--- src/rtl/cordic_arbiter.sv ---
// Round-robin arbiter sharing one fixed-latency pipelined CORDIC core between N_REQ requesters.
// Tracks per-requester credits and routes each result back via a tag pipeline aligned to the core.
module cordic_arbiter #(
    parameter int unsigned N_REQ    = 3,
    parameter int unsigned WORDLEN  = 16,
    parameter int unsigned N_STAGES = 12,
    parameter int unsigned MAX_OUT  = 4
) (
    input  logic                       clk_i,
    input  logic                       rst_ni,
    input  logic                       en_i,
    input  logic [N_REQ-1:0]           req_valid_i,
    input  logic [N_REQ-1:0]           req_mode_i,
    input  logic [N_REQ*WORDLEN-1:0]   req_x_i,
    input  logic [N_REQ*WORDLEN-1:0]   req_y_i,
    input  logic [N_REQ*WORDLEN-1:0]   req_z_i,
    output logic [N_REQ-1:0]           req_ready_o,
    output logic                       cor_valid_in_o,
    output logic                       cor_mode_o,
    output logic [WORDLEN-1:0]         cor_x_in_o,
    output logic [WORDLEN-1:0]         cor_y_in_o,
    output logic [WORDLEN-1:0]         cor_z_in_o,
    input  logic                       cor_valid_out_i,
    input  logic [WORDLEN-1:0]         cor_x_out_i,
    input  logic [WORDLEN-1:0]         cor_y_out_i,
    input  logic [WORDLEN-1:0]         cor_z_out_i,
    output logic [N_REQ-1:0]           rsp_valid_o,
    output logic [WORDLEN-1:0]         rsp_x_o,
    output logic [WORDLEN-1:0]         rsp_y_o,
    output logic [WORDLEN-1:0]         rsp_z_o,
    output logic                       idle_o,
    output logic                       err_o
);

    localparam int unsigned IW = (N_REQ > 1) ? $clog2(N_REQ) : 1;
    localparam int unsigned CW = $clog2(MAX_OUT + 1);

    logic [IW-1:0]      ptr_q, ptr_d;
    logic [CW-1:0]      outst_q [N_REQ];
    logic [CW-1:0]      outst_d [N_REQ];
    logic [N_REQ-1:0]   eligible;
    logic [IW-1:0]      grant_idx;
    logic [IW-1:0]      cand;
    logic               hs;

    logic               sel_mode;
    logic [WORDLEN-1:0] sel_x, sel_y, sel_z;

    logic               cor_valid_q;
    logic               cor_mode_q;
    logic [WORDLEN-1:0] cor_x_q, cor_y_q, cor_z_q;
    logic [IW-1:0]      issue_idx_q;

    logic [N_STAGES-1:0] tag_v_q;
    logic [IW-1:0]       tag_i_q [N_STAGES];

    logic               tail_v;
    logic               fire;
    logic               mismatch;
    logic [N_REQ-1:0]   rsp_valid_q, rsp_valid_d;
    logic [WORDLEN-1:0] rsp_x_q, rsp_y_q, rsp_z_q;
    logic               err_q;
    logic               cnt_zero;

    always_comb begin
        for (int i = 0; i < N_REQ; i++) begin
            eligible[i] = req_valid_i[i] && en_i && (outst_q[i] < CW'(MAX_OUT));
        end
    end

    // Scan downwards from the farthest offset so the nearest eligible index at/after ptr wins.
    always_comb begin
        grant_idx = '0;
        cand      = '0;
        hs        = 1'b0;
        for (int k = N_REQ - 1; k >= 0; k--) begin
            cand = IW'((int'(ptr_q) + k) % N_REQ);
            if (eligible[cand]) begin
                grant_idx = cand;
                hs        = 1'b1;
            end
        end
    end

    always_comb begin
        req_ready_o = '0;
        if (hs) begin
            req_ready_o[grant_idx] = 1'b1;
        end
    end

    always_comb begin
        ptr_d = ptr_q;
        if (hs) begin
            ptr_d = IW'((int'(grant_idx) + 1) % N_REQ);
        end
    end

    always_comb begin
        sel_mode = 1'b0;
        sel_x    = '0;
        sel_y    = '0;
        sel_z    = '0;
        for (int i = 0; i < N_REQ; i++) begin
            if (grant_idx == IW'(i)) begin
                sel_mode = req_mode_i[i];
                sel_x    = req_x_i[i*WORDLEN +: WORDLEN];
                sel_y    = req_y_i[i*WORDLEN +: WORDLEN];
                sel_z    = req_z_i[i*WORDLEN +: WORDLEN];
            end
        end
    end

    always_ff @(posedge clk_i or negedge rst_ni) begin
        if (!rst_ni) begin
            ptr_q       <= '0;
            cor_valid_q <= 1'b0;
            cor_mode_q  <= 1'b0;
            cor_x_q     <= '0;
            cor_y_q     <= '0;
            cor_z_q     <= '0;
            issue_idx_q <= '0;
        end else begin
            ptr_q       <= ptr_d;
            cor_valid_q <= hs;
            if (hs) begin
                cor_mode_q  <= sel_mode;
                cor_x_q     <= sel_x;
                cor_y_q     <= sel_y;
                cor_z_q     <= sel_z;
                issue_idx_q <= grant_idx;
            end
        end
    end

    // Tags load from the issue register so the last entry lines up with cor_valid_out_i.
    always_ff @(posedge clk_i or negedge rst_ni) begin
        if (!rst_ni) begin
            tag_v_q <= '0;
            for (int k = 0; k < N_STAGES; k++) begin
                tag_i_q[k] <= '0;
            end
        end else begin
            tag_v_q    <= {tag_v_q[N_STAGES-2:0], cor_valid_q};
            tag_i_q[0] <= issue_idx_q;
            for (int k = 1; k < N_STAGES; k++) begin
                tag_i_q[k] <= tag_i_q[k-1];
            end
        end
    end

    assign tail_v   = tag_v_q[N_STAGES-1];
    assign fire     = tail_v && cor_valid_out_i;
    assign mismatch = tail_v ^ cor_valid_out_i;

    always_comb begin
        rsp_valid_d = '0;
        if (fire) begin
            rsp_valid_d[tag_i_q[N_STAGES-1]] = 1'b1;
        end
    end

    always_ff @(posedge clk_i or negedge rst_ni) begin
        if (!rst_ni) begin
            rsp_valid_q <= '0;
            rsp_x_q     <= '0;
            rsp_y_q     <= '0;
            rsp_z_q     <= '0;
            err_q       <= 1'b0;
        end else begin
            rsp_valid_q <= rsp_valid_d;
            if (fire) begin
                rsp_x_q <= cor_x_out_i;
                rsp_y_q <= cor_y_out_i;
                rsp_z_q <= cor_z_out_i;
            end
            if (mismatch) begin
                err_q <= 1'b1;
            end
        end
    end

    // Grant and returned response in the same cycle cancel; saturate at both ends.
    always_comb begin
        for (int i = 0; i < N_REQ; i++) begin
            outst_d[i] = outst_q[i];
            if (req_ready_o[i] && !rsp_valid_q[i] && (outst_q[i] != CW'(MAX_OUT))) begin
                outst_d[i] = outst_q[i] + CW'(1);
            end else if (rsp_valid_q[i] && !req_ready_o[i] && (outst_q[i] != '0)) begin
                outst_d[i] = outst_q[i] - CW'(1);
            end
        end
    end

    always_ff @(posedge clk_i or negedge rst_ni) begin
        if (!rst_ni) begin
            for (int i = 0; i < N_REQ; i++) begin
                outst_q[i] <= '0;
            end
        end else begin
            for (int i = 0; i < N_REQ; i++) begin
                outst_q[i] <= outst_d[i];
            end
        end
    end

    always_comb begin
        cnt_zero = 1'b1;
        for (int i = 0; i < N_REQ; i++) begin
            if (outst_q[i] != '0) begin
                cnt_zero = 1'b0;
            end
        end
    end

    assign idle_o         = cnt_zero && (tag_v_q == '0);
    assign err_o          = err_q;
    assign cor_valid_in_o = cor_valid_q;
    assign cor_mode_o     = cor_mode_q;
    assign cor_x_in_o     = cor_x_q;
    assign cor_y_in_o     = cor_y_q;
    assign cor_z_in_o     = cor_z_q;
    assign rsp_valid_o    = rsp_valid_q;
    assign rsp_x_o        = rsp_x_q;
    assign rsp_y_o        = rsp_y_q;
    assign rsp_z_o        = rsp_z_q;

endmodule

--- config.mk ---
export PLATFORM = ihp-sg13g2
export DESIGN_NAME = cordic_arbiter
export DESIGN_NICKNAME = d
export VERILOG_FILES = /design/src/rtl/cordic_arbiter.sv
export SDC_FILE = /design/constraint.sdc
export NUM_CORES = 1
export LEC_CHECK = 0
export BUFFER_PORTS_ARGS = -buffer_cell sg13g2_buf_2
export CORE_ASPECT_RATIO = 0.8
export CORE_MARGIN = 20
export CORE_UTILIZATION = 45
export CTS_CLUSTER_SIZE = 7
export DETAILED_ROUTE_END_ITERATION = 8
export PLACE_DENSITY = 0.78
export SLEW_MARGIN = 30
export SYNTH_ARGS = -nofsm -noshare
export SYNTH_HDL_FRONTEND = slang
export SYNTH_SLANG_ARGS = --single-unit
--- constraint.sdc ---
create_clock -name clk_i -period 1.26 [get_ports clk_i]
set_input_delay 0.252 -clock clk_i [delete_from_list [all_inputs] [get_ports clk_i]]
set_output_delay 0.252 -clock clk_i [all_outputs]
set_load 0.1 [all_outputs]
==> run_results.csv, run 1 <==
group,metric,value,unit
route,drt_iter0_markers,466,
layout,multi_input_area,0.00334,sq mm
floorplan,die_width,215,um
critical_path,rr_startpoint,"outst_q[5]",
logic_synthesis,netlist_area,0.0111,sq mm
route,viasPerCell,6.10,
layout,nets,1153,
power,p_per_area,1420,mW/mm^2
route,drt_first_pass_iters,5,
logic_synthesis,synth_cell_types,28,
critical_path,reg2reg_depth,10,
timing,fmax,675,MHz
logic_synthesis,synth-warning-count,1,
floorplan,nWellTaps,0,
critical_path,cp-start-kind,"flip-flop",
logic_synthesis,syn_inst,492,
placement,hpwl,25000,um
layout,fillers,966,
logic_synthesis,ys_seq_elements,150,
critical_path,crit_required,1.01,ns
worst_hold_path,hp-start,"req_z_i[33]",
timing,setup_ws,-0.221,ns
power,ir_drop,21.8,mV
run_status,violations,"max-fanout violations, negative setup slack",
global_route,grt.total_usage,10.7,%
clock_network,cts_tree,"built",
timing,setup_viol,56,
worst_hold_path,holdPathEnd,"cor_z_in_o[1]",
critical_path,cp_max_fo,4,
critical_path,path_class,"reg2out",
timing,slew_headroom,89.7,%
placement,place_ws,-0.205,ns
layout,ff_latch_area,0.00736,sq mm
clock_network,insertion_delay,0.37,ns
timing,worst_pin_slew,0.258,ns
floorplan,dieArea,0.0389,sq mm
critical_path,r2r_setup_slack,-0.19,ns
critical_path,worstPathCellList,"nand2b_2 -> a221oi_1 -> buf_4 -> buf_8 -> buf_16",
route,drt-wirelength-per-cell,33.7,um
placement,dp_cells,860,
critical_path,cp_num_buf_inv,3,
critical_path,worstReg2RegEnd,"cor_z_in_o[14]",
critical_path,slowest_stage,"a221oi_1",
global_route,grt_pass1_wl,46900,um
global_route,grt_pass1_vias,6199,
global_route,grt_max_degree,17,
route,wirelength,32300,um
timing,finClkSkew,0.00923,ns
clock_network,hold_buffers,0,
layout,area.growth.synth_to_final,52.6,%
placement,gp_congestion,0.672,
floorplan,core_area,0.0238,sq mm
critical_path,critical_path_arrival,1.23,ns
critical_path,cp-end-kind,"output port",
power,p_leak,615,nW
job,max-cap-violations,0,
timing,rsz0062_at_grt,"true",
timing,period_share,118,%
logic_synthesis,syn_area_per_cell,22.5,sq um
clock_network,cts_sinks,150,
global_route,grt_overflow,0,
layout,drive_above_1_share,45.5,%
clock_network,cts.reportedPaths.clkPinSlew,0.03,ns
route,ant_nets,0,
timing,final_hold_viol_count,0,
timing,final_max_slew_viol_count,0,
global_route,antenna_found_initial,0,
timing,drv_fanout,1,
timing,layout_min_cycle_time,1.48,ns
critical_path,cp_slowest_stage_delay,0.22,ns
placement,port_buffers,307,
floorplan,rows,36,
route,drcViolationCount,0,
logic_synthesis,synthFlopType,"dfrbpq_1",
floorplan,pin_count,308,
clock_network,root_buffer,"buf_8",
clock_network,h-tree-depth,5,
clock_network,cts_made_buffers,49,
route,vias,5851,
worst_hold_path,min_path_cells,3,
worst_hold_path,hold_class,"in2reg",
layout,utilization,71.0,%
layout,antenna_cells,0,
layout,final_cells,959,
floorplan,start_util,46.5,%
clock_network,cts_buffer_depth,3,
power,finalPower,24.0,mW
logic_synthesis,syn_nets,694,
run_status,outcome,"finished, violations left",
floorplan,fp.dieH,180,um
critical_path,cp_top_family,"buffers and inverters",
logic_synthesis,ys_seq_area_share,66.3,%
[power by group]
part / switching (mW) / internal, mW
registers: 0.740 / 9.07
logic: 6.36 / 2.38
clock network: 1.63 / 3.78
[cell usage after synthesis, types with 8 or more instances]
cell type / instances / area share, %
dfrbpq_1: 150 / 66
a22oi_1: 78 / 7.6
mux2_1: 51 / 8.3
nand2_1: 51 / 3.3
inv_1: 23 / 1.1
a221oi_1: 18 / 2.4
nand3_1: 16 / 1.3
buf_1: 14 / 0.92
buf_2: 12 / 0.98
a21oi_1: 10 / 0.82
a21o_1: 8 / 0.92
nor2b_1: 8 / 0.65
[kinds of logic after synthesis]
group / after synthesis / synth area share, %
multiplexers: 51 / 8.35
XOR/XNOR: 2 / 0.262
flip-flops: 150 / 66.3
buffers and inverters: 58 / 4.37
AO/OA/AOI/OAI: 122 / 12.4
AND/OR/NAND/NOR: 109 / 8.28
[worst max path at each step]
stage | cells past startpoint | slack (ns) | end | from
finish | 5 | -0.22 | req_ready_o[2] | ptr_q[0]
detailed placement | 10 | -0.21 | cor_z_in_o[3] | en_i
global route | 5 | -0.28 | req_ready_o[2] | ptr_q[0]
CTS | 4 | -0.24 | idle_o | tag_v_q[9]
floorplan | 3 | -0.10 | idle_o | tag_v_q[9]
global placement | 8 | -0.07 | cor_y_in_o[5] | req_valid_i[1]
[timing repair]
item	CTS	global route
endpoints found under the hold margin	0	0
setup buffers	27	37
resized for setup	40	10
pin swaps	22	17
endpoints found under the setup margin	30	57
[layout make-up]
cell class              count  share of cell area (%)
multi-input cells         284                    19.7
inverters                  23                   0.740
clock inverters            10                   0.322
flip-flops and latches    150                    43.5
clock buffers              49                    8.89
repair buffers            443                    26.8
[through the flow]
step	instance area (sq um)	setup TNS (ns)	hold slack (ns)
floorplan	11100	-0.104	0.184
global placement	14800	-1.07	0.184
detailed placement	14800	-4.00	0.184
CTS	16700	-2.26	0.0333
global route	16900	-10.13	0.0399
finish	16900	-5.83	0.0595
[cells in the final DEF (no fill, tap or decap), types with 3 or more instances in the layout]
master      n
dfrbpq_2    7
nor2b_1     5
buf_2     321
a21oi_1    10
nor2b_2     3
mux2_1     51
nand3b_1    4
a22oi_1    78
a21o_1      7
nor3_1      5
nand3_1    16
dfrbpq_1  143
buf_16     21
or2_1       4
buf_8      62
nor2_1      4
o21ai_1     7
buf_1      78
nor4_2      4
buf_4      10
inv_1      33
a221oi_1   18
nand2_1    50
nand2b_1    3
[worst min-delay path, cell delays in order]
cell	delay, ns
buf_2	0.06
nand2_1	0.03
a22oi_1	0.04
[sequential cells by signal, indices dropped and copies added (netlist names), 9 cells and up]
| signal | cells |
|---|---|
| rsp_z_o | 16 |
| cor_z_in_o | 16 |
| cor_y_in_o | 16 |
| rsp_y_o | 16 |
| rsp_x_o | 16 |
| tag_i_q | 24 |
| outst_q | 9 |
| cor_x_in_o | 16 |
| tag_v_q | 12 |
[metal layers]
layer | up-vias | wire, um | track usage (%)
Metal5 | - | 0 | 0
Metal4 | 0 | 1100 | 0.256
Metal3 | 218 | 16800 | 20.0
Metal2 | 2774 | 14400 | 22.9
Metal1 | 2859 | - | -
No activity file was read; power rests on OpenSTA's default activity.
==> inputs of run 2 (changes only) <==
CORE_ASPECT_RATIO = 1.1   (was 0.8)
==> run 2 against run 1 <==
  * The flow still finishes with violations (max-fanout violations, negative setup slack)
  * Combinational power fell by 2.5%
  * Register-to-register slack improved by 0.12 ns
  * Setup slack gained 0.0048 ns
  * Via count down 4.0%
  * Final area is 1.8% lower
  * Sequential cell count unchanged
  * Hold slack improved by 0.0036 ns
  * Critical endpoint unchanged
  * Largest cell class unchanged
  * Highest routed layer unchanged
==> run_results.csv, run 2 (same netlist as run 1, synthesis figures left out) <==
group,metric,value,unit
run_status,outcome,"finished, violations left",
run_status,violations,"max-fanout violations, negative setup slack",
layout,final_cell_area,0.0166,sq mm
timing,slew_headroom,90.7,%
floorplan,fp.dieH,205,um
critical_path,cp-end-kind,"output port",
route,drt_first_pass_iters,4,
clock_network,cts_sinks,150,
layout,nets,1134,
job,max-cap-violations,0,
power,p_per_area,1420,mW/mm^2
global_route,grt.total_usage,9.90,%
route,viasPerCell,5.97,
placement,gp_congestion,0.667,
route,wirelength,29800,um
timing,drv_fanout,1,
floorplan,core_area,0.0237,sq mm
timing,rsz0062_at_grt,"true",
critical_path,path_common_cell,"buf_2",
clock_network,h-tree-depth,5,
timing,period_share,117,%
global_route,grt_overflow,0,
timing,setup_ws,-0.217,ns
critical_path,r2r_setup_slack,-0.07,ns
global_route,grt_pass1_wl,43600,um
layout,antenna_cells,0,
critical_path,cp_num_buf_inv,3,
timing,setup_viol,26,
layout,drive_above_1_share,46.6,%
worst_hold_path,min_path_cells,3,
timing,layout_min_cycle_time,1.48,ns
placement,dp_cells,859,
clock_network,cts.reportedPaths.clkPinSlew,0.03,ns
worst_hold_path,hp-start,"req_z_i[39]",
critical_path,critical_path_arrival,1.22,ns
layout,area.growth.synth_to_final,49.9,%
critical_path,cp-start-kind,"flip-flop",
critical_path,worstPathCellList,"buf_2 -> xnor2_1 -> a221oi_1 -> buf_2 -> buf_16",
critical_path,reg2reg_depth,8,
timing,fmax,677,MHz
route,ant_nets,0,
route,drcViolationCount,0,
power,ir_drop,19.0,mV
floorplan,rows,42,
layout,final_cell_mix,"buf_2, dfrbpq_1, a22oi_1",
clock_network,cts_tree,"built",
floorplan,pin_count,308,
critical_path,rr_startpoint,"ptr_q[0]",
placement,hpwl,23900,um
clock_network,root_buffer,"buf_8",
clock_network,cts_buffer_depth,3,
critical_path,cp_slowest_stage_delay,0.20,ns
layout,final_cells,940,
floorplan,dieArea,0.0388,sq mm
floorplan,die_width,190,um
power,finalPower,23.7,mW
layout,regMostFlops,"tag_i_q",
critical_path,cp_top_family,"buffers and inverters",
worst_hold_path,holdPathEnd,"cor_z_in_o[7]",
worst_hold_path,hold_class,"in2reg",
layout,final_common_cell,"buf_2",
timing,holdWs,0.0631,ns
layout,fillers,996,
placement,place_area,0.0147,sq mm
timing,final_hold_viol_count,0,
global_route,antenna_found_initial,0,
global_route,grt_pass1_vias,5929,
route,drt-wirelength-per-cell,31.7,um
clock_network,cts_made_buffers,49,
global_route,grt_max_degree,17,
timing,worst_pin_slew,0.232,ns
clock_network,hold_buffers,0,
critical_path,path_class,"reg2out",
critical_path,worstReg2RegEnd,"cor_z_in_o[12]",
floorplan,nWellTaps,0,
critical_path,cp_max_fo,4,
critical_path,slowest_stage,"dfrbpq_2",
timing,finClkSkew,0.00664,ns
layout,largest_register_ff_count,24,
clock_network,insertion_delay,0.36,ns
critical_path,crit_required,1.01,ns
route,drt_iter0_markers,282,
power,p_leak,612,nW
floorplan,start_util,46.8,%
route,vias,5616,
placement,port_buffers,307,
timing,final_max_slew_viol_count,0,
==> run 2: power breakdown <==
group,switching [mW],total [mW],internal (mW)
clock,1.59,5.37,3.78
sequential,0.710,9.77,9.06
combinational,6.28,8.52,2.25
==> run 2: per-stage QoR <==
stage          setup TNS, ns  setup WS (ns)  utilization [%]
2_1_floorplan         -0.104         -0.104                -
6_report               -1.34         -0.217             70.1
3_5_place_dp           -3.46         -0.128             61.9
3_3_place_gp          -0.787        -0.0333             61.9
4_1_cts               -0.737         -0.231             69.0
5_1_grt                -3.22         -0.278             70.1
==> run 2: worst max-delay path by stage <==
stage / slack [ns] / to / start / cells past startpoint
global route: -0.28 / idle_o / tag_v_q[4] / 4
global placement: -0.03 / cor_x_in_o[12] / req_valid_i[2] / 8
floorplan: -0.10 / idle_o / tag_v_q[9] / 3
finish: -0.22 / req_ready_o[2] / ptr_q[0] / 5
CTS: -0.23 / idle_o / tag_v_q[10] / 4
detailed placement: -0.13 / cor_z_in_o[4] / en_i / 8
==> run 2: cell type report <==
class                   instances  area [sq um]  share of cell area, %
clock inverters                10          54.4                  0.327
repair buffers                424          4240                   25.5
flip-flops and latches        150          7360                   44.3
clock buffers                  49          1500                   9.05
inverters                      23           125                  0.753
multi-input cells             284          3340                   20.1
==> run 2: metal layers <==
| metal | track usage, % | wire length (um) | vias to the layer above |
|---|---|---|---|
| Metal5 | 0 | 0 | - |
| Metal4 | 0.437 | 1190 | 0 |
| Metal3 | 17.7 | 15000 | 198 |
| Metal2 | 21.9 | 13600 | 2616 |
| Metal1 | - | - | 2802 |
==> run 2: worst min-delay path, delay by kind of cell <==
kind	cells	cell delay, ns
and+or+nand+nor	1	0.03
buffers and inverters	1	0.06
AOI/OAI and AO/OA	1	0.04
==> run 2: what timing repair did <==
action | 4_1_cts | 5_1_grt
hold endpoints to repair | 0 | 0
resized for setup | 18 | 32
gates cloned | 0 | 0
setup endpoints to repair | 24 | 54
setup buffers | 7 | 18
pin swaps | 8 | 28
==> inputs of run 3 (changes only) <==
clock period = 1.8 ns   (was 1.26 ns; I/O delays follow)
==> run 3 against run 2 <==
  * The run ends with max-fanout violations unresolved
  * Hold slack improved by 0.11 ns
  * Combinational power decreased by 35%
  * Clock power decreased by 29%
  * Register-to-register slack improved by 0.29 ns
  * Largest power group unchanged
  * Highest routed layer is now Metal5
==> run_results.csv, run 3 (same netlist as run 1, synthesis figures left out) <==
group,metric,value,unit
job,max-cap-violations,0,
timing,setup_tns,0,ns
layout,final_common_cell,"buf_2",
timing,finClkSkew,0.00605,ns
timing,period_share,94.3,%
global_route,grt_pass1_vias,5805,
global_route,grt.total_usage,9.78,%
power,ir_drop,7.90,mV
clock_network,cts_buffer_depth,3,
route,drt_iter0_markers,249,
layout,largest_register_ff_count,24,
route,wl_metal4,693,um
critical_path,crit_required,1.44,ns
timing,fmax,589,MHz
route,wirelength,29100,um
route,wl_metal3,15000,um
run_status,violations,"max-fanout violations",
clock_network,cts_sinks,150,
power,p_leak,641,nW
critical_path,cp-end-kind,"output port",
floorplan,core_area,0.0237,sq mm
critical_path,rr_startpoint,"outst_q[8]",
clock_network,cts.reportedPaths.clkPinSlew,0.03,ns
floorplan,dieArea,0.0388,sq mm
critical_path,cp_max_fo,6,
timing,worst_pin_slew,0.434,ns
timing,drv_fanout,1,
layout,utilization,66.4,%
floorplan,pin_count,308,
timing,layout_min_cycle_time,1.70,ns
placement,place_ws,0.142,ns
layout,fillers,1066,
layout,regMostFlops,"tag_i_q",
route,drcViolationCount,0,
global_route,grt_overflow,0,
global_route,grt_max_degree,17,
critical_path,critical_path_arrival,1.34,ns
floorplan,rows,42,
route,ant_nets,0,
route,vias,5454,
placement,place_area,0.0142,sq mm
floorplan,nWellTaps,0,
layout,drive_above_1_share,40.4,%
route,drt-wirelength-per-cell,32.2,um
critical_path,cp-start-kind,"flip-flop",
placement,hpwl,23500,um
timing,slew_headroom,82.7,%
clock_network,cts_tree,"built",
floorplan,die_width,190,um
worst_hold_path,hp-start,"req_z_i[44]",
layout,area.growth.synth_to_final,42.0,%
layout,antenna_cells,0,
timing,setup_ws,0.102,ns
critical_path,path_class,"reg2out",
global_route,antenna_found_initial,0,
worst_hold_path,hold_class,"in2reg",
clock_network,cts_made_buffers,49,
timing,rsz0062_at_grt,"false",
floorplan,fp.dieH,205,um
placement,port_buffers,307,
clock_network,root_buffer,"buf_8",
clock_network,h-tree-depth,5,
clock_network,insertion_delay,0.36,ns
power,p_per_area,1030,mW/mm^2
route,wl_metal2,13400,um
critical_path,startpoint,"outst_q[8]",
run_status,outcome,"finished, violations left",
layout,nets,1097,
layout,final_cell_mix,"buf_2, dfrbpq_1, a22oi_1",
timing,setup_viol,0,
placement,gp_congestion,0.662,
layout,final_cell_area,0.0157,sq mm
timing,final_max_slew_viol_count,0,
route,viasPerCell,6.04,
global_route,grt_pass1_wl,43000,um
route,drt_first_pass_iters,4,
floorplan,start_util,46.8,%
timing,final_hold_viol_count,0,
-- run 3: cell types whose count changed in the layout (fill, tap and decap cells not counted), moves of 3 or more --
cell / before / now
buf_8: 53 / 34
dfrbpq_2: 6 / 0
nor4_2: 4 / 1
buf_16: 20 / 17
buf_1: 56 / 73
nor2b_2: 5 / 0
buf_2: 333 / 309
buf_4: 11 / 3
nor2b_1: 3 / 8
dfrbpq_1: 144 / 150
nor4_1: 0 / 3
-- run 3: final cells by class --
type | instances | area (sq um) | area share [%]
sequential | 150 | 7350 | 46.7
multi-input combinational | 284 | 3260 | 20.7
inverter | 23 | 125 | 0.795
timing repair buffer | 387 | 3450 | 21.9
clock inverter | 10 | 54.4 | 0.346
clock buffer | 49 | 1500 | 9.56
-- run 3: where the power goes --
part           switching, mW  internal (mW)
Sequential             0.495           6.33
Combinational           4.29           1.29
Clock                   1.15           2.65
Total                   5.94           10.3
-- run 3: worst max-delay path: stages (launching register included) --
cell and delay [ns]:
dfrbpq_1 0.25, nor2b_1 0.12, a221oi_1 0.39, buf_8 0.22
-- run 3: layer usage --
metal	share of wire (%)	track usage, %	vias to the layer above
Metal4	2.4	0.0691	4
Metal5	0.031	0	-
Metal3	52	17.6	144
Metal2	46	21.9	2571
Metal1	-	-	2735
-- run 3: repair_timing --
item / CTS / global route
hold buffers: 0 / 0
setup buffers: 0 / 0
resized for setup: 0 / 3
setup endpoints to repair: 0 / 2
-- run 3: path summary, 6_finish.rpt --
kind | endpoint | slack (ns) | cells after the start
min in group asynchronous | cor_y_in_o[1] | 0.38 | 2
max | req_ready_o[2] | 0.10 | 3
max in group asynchronous | rsp_x_o[13] | 1.04 | 3
min reg2reg | tag_i_q[16] | 0.19 | 0
max reg2reg | cor_z_in_o[6] | 0.22 | 7
min | cor_z_in_o[12] | 0.17 | 3
-- run 3: per-stage QoR --
stage                     std cells  hold slack (ns)  total power [mW]
final                           903            0.172              16.2
after global routing            903            0.153              16.7
after CTS                       903            0.156              16.2
after detailed placement        844            0.184              12.4
after global placement          844            0.184              12.3
after floorplan                 492            0.184              11.0
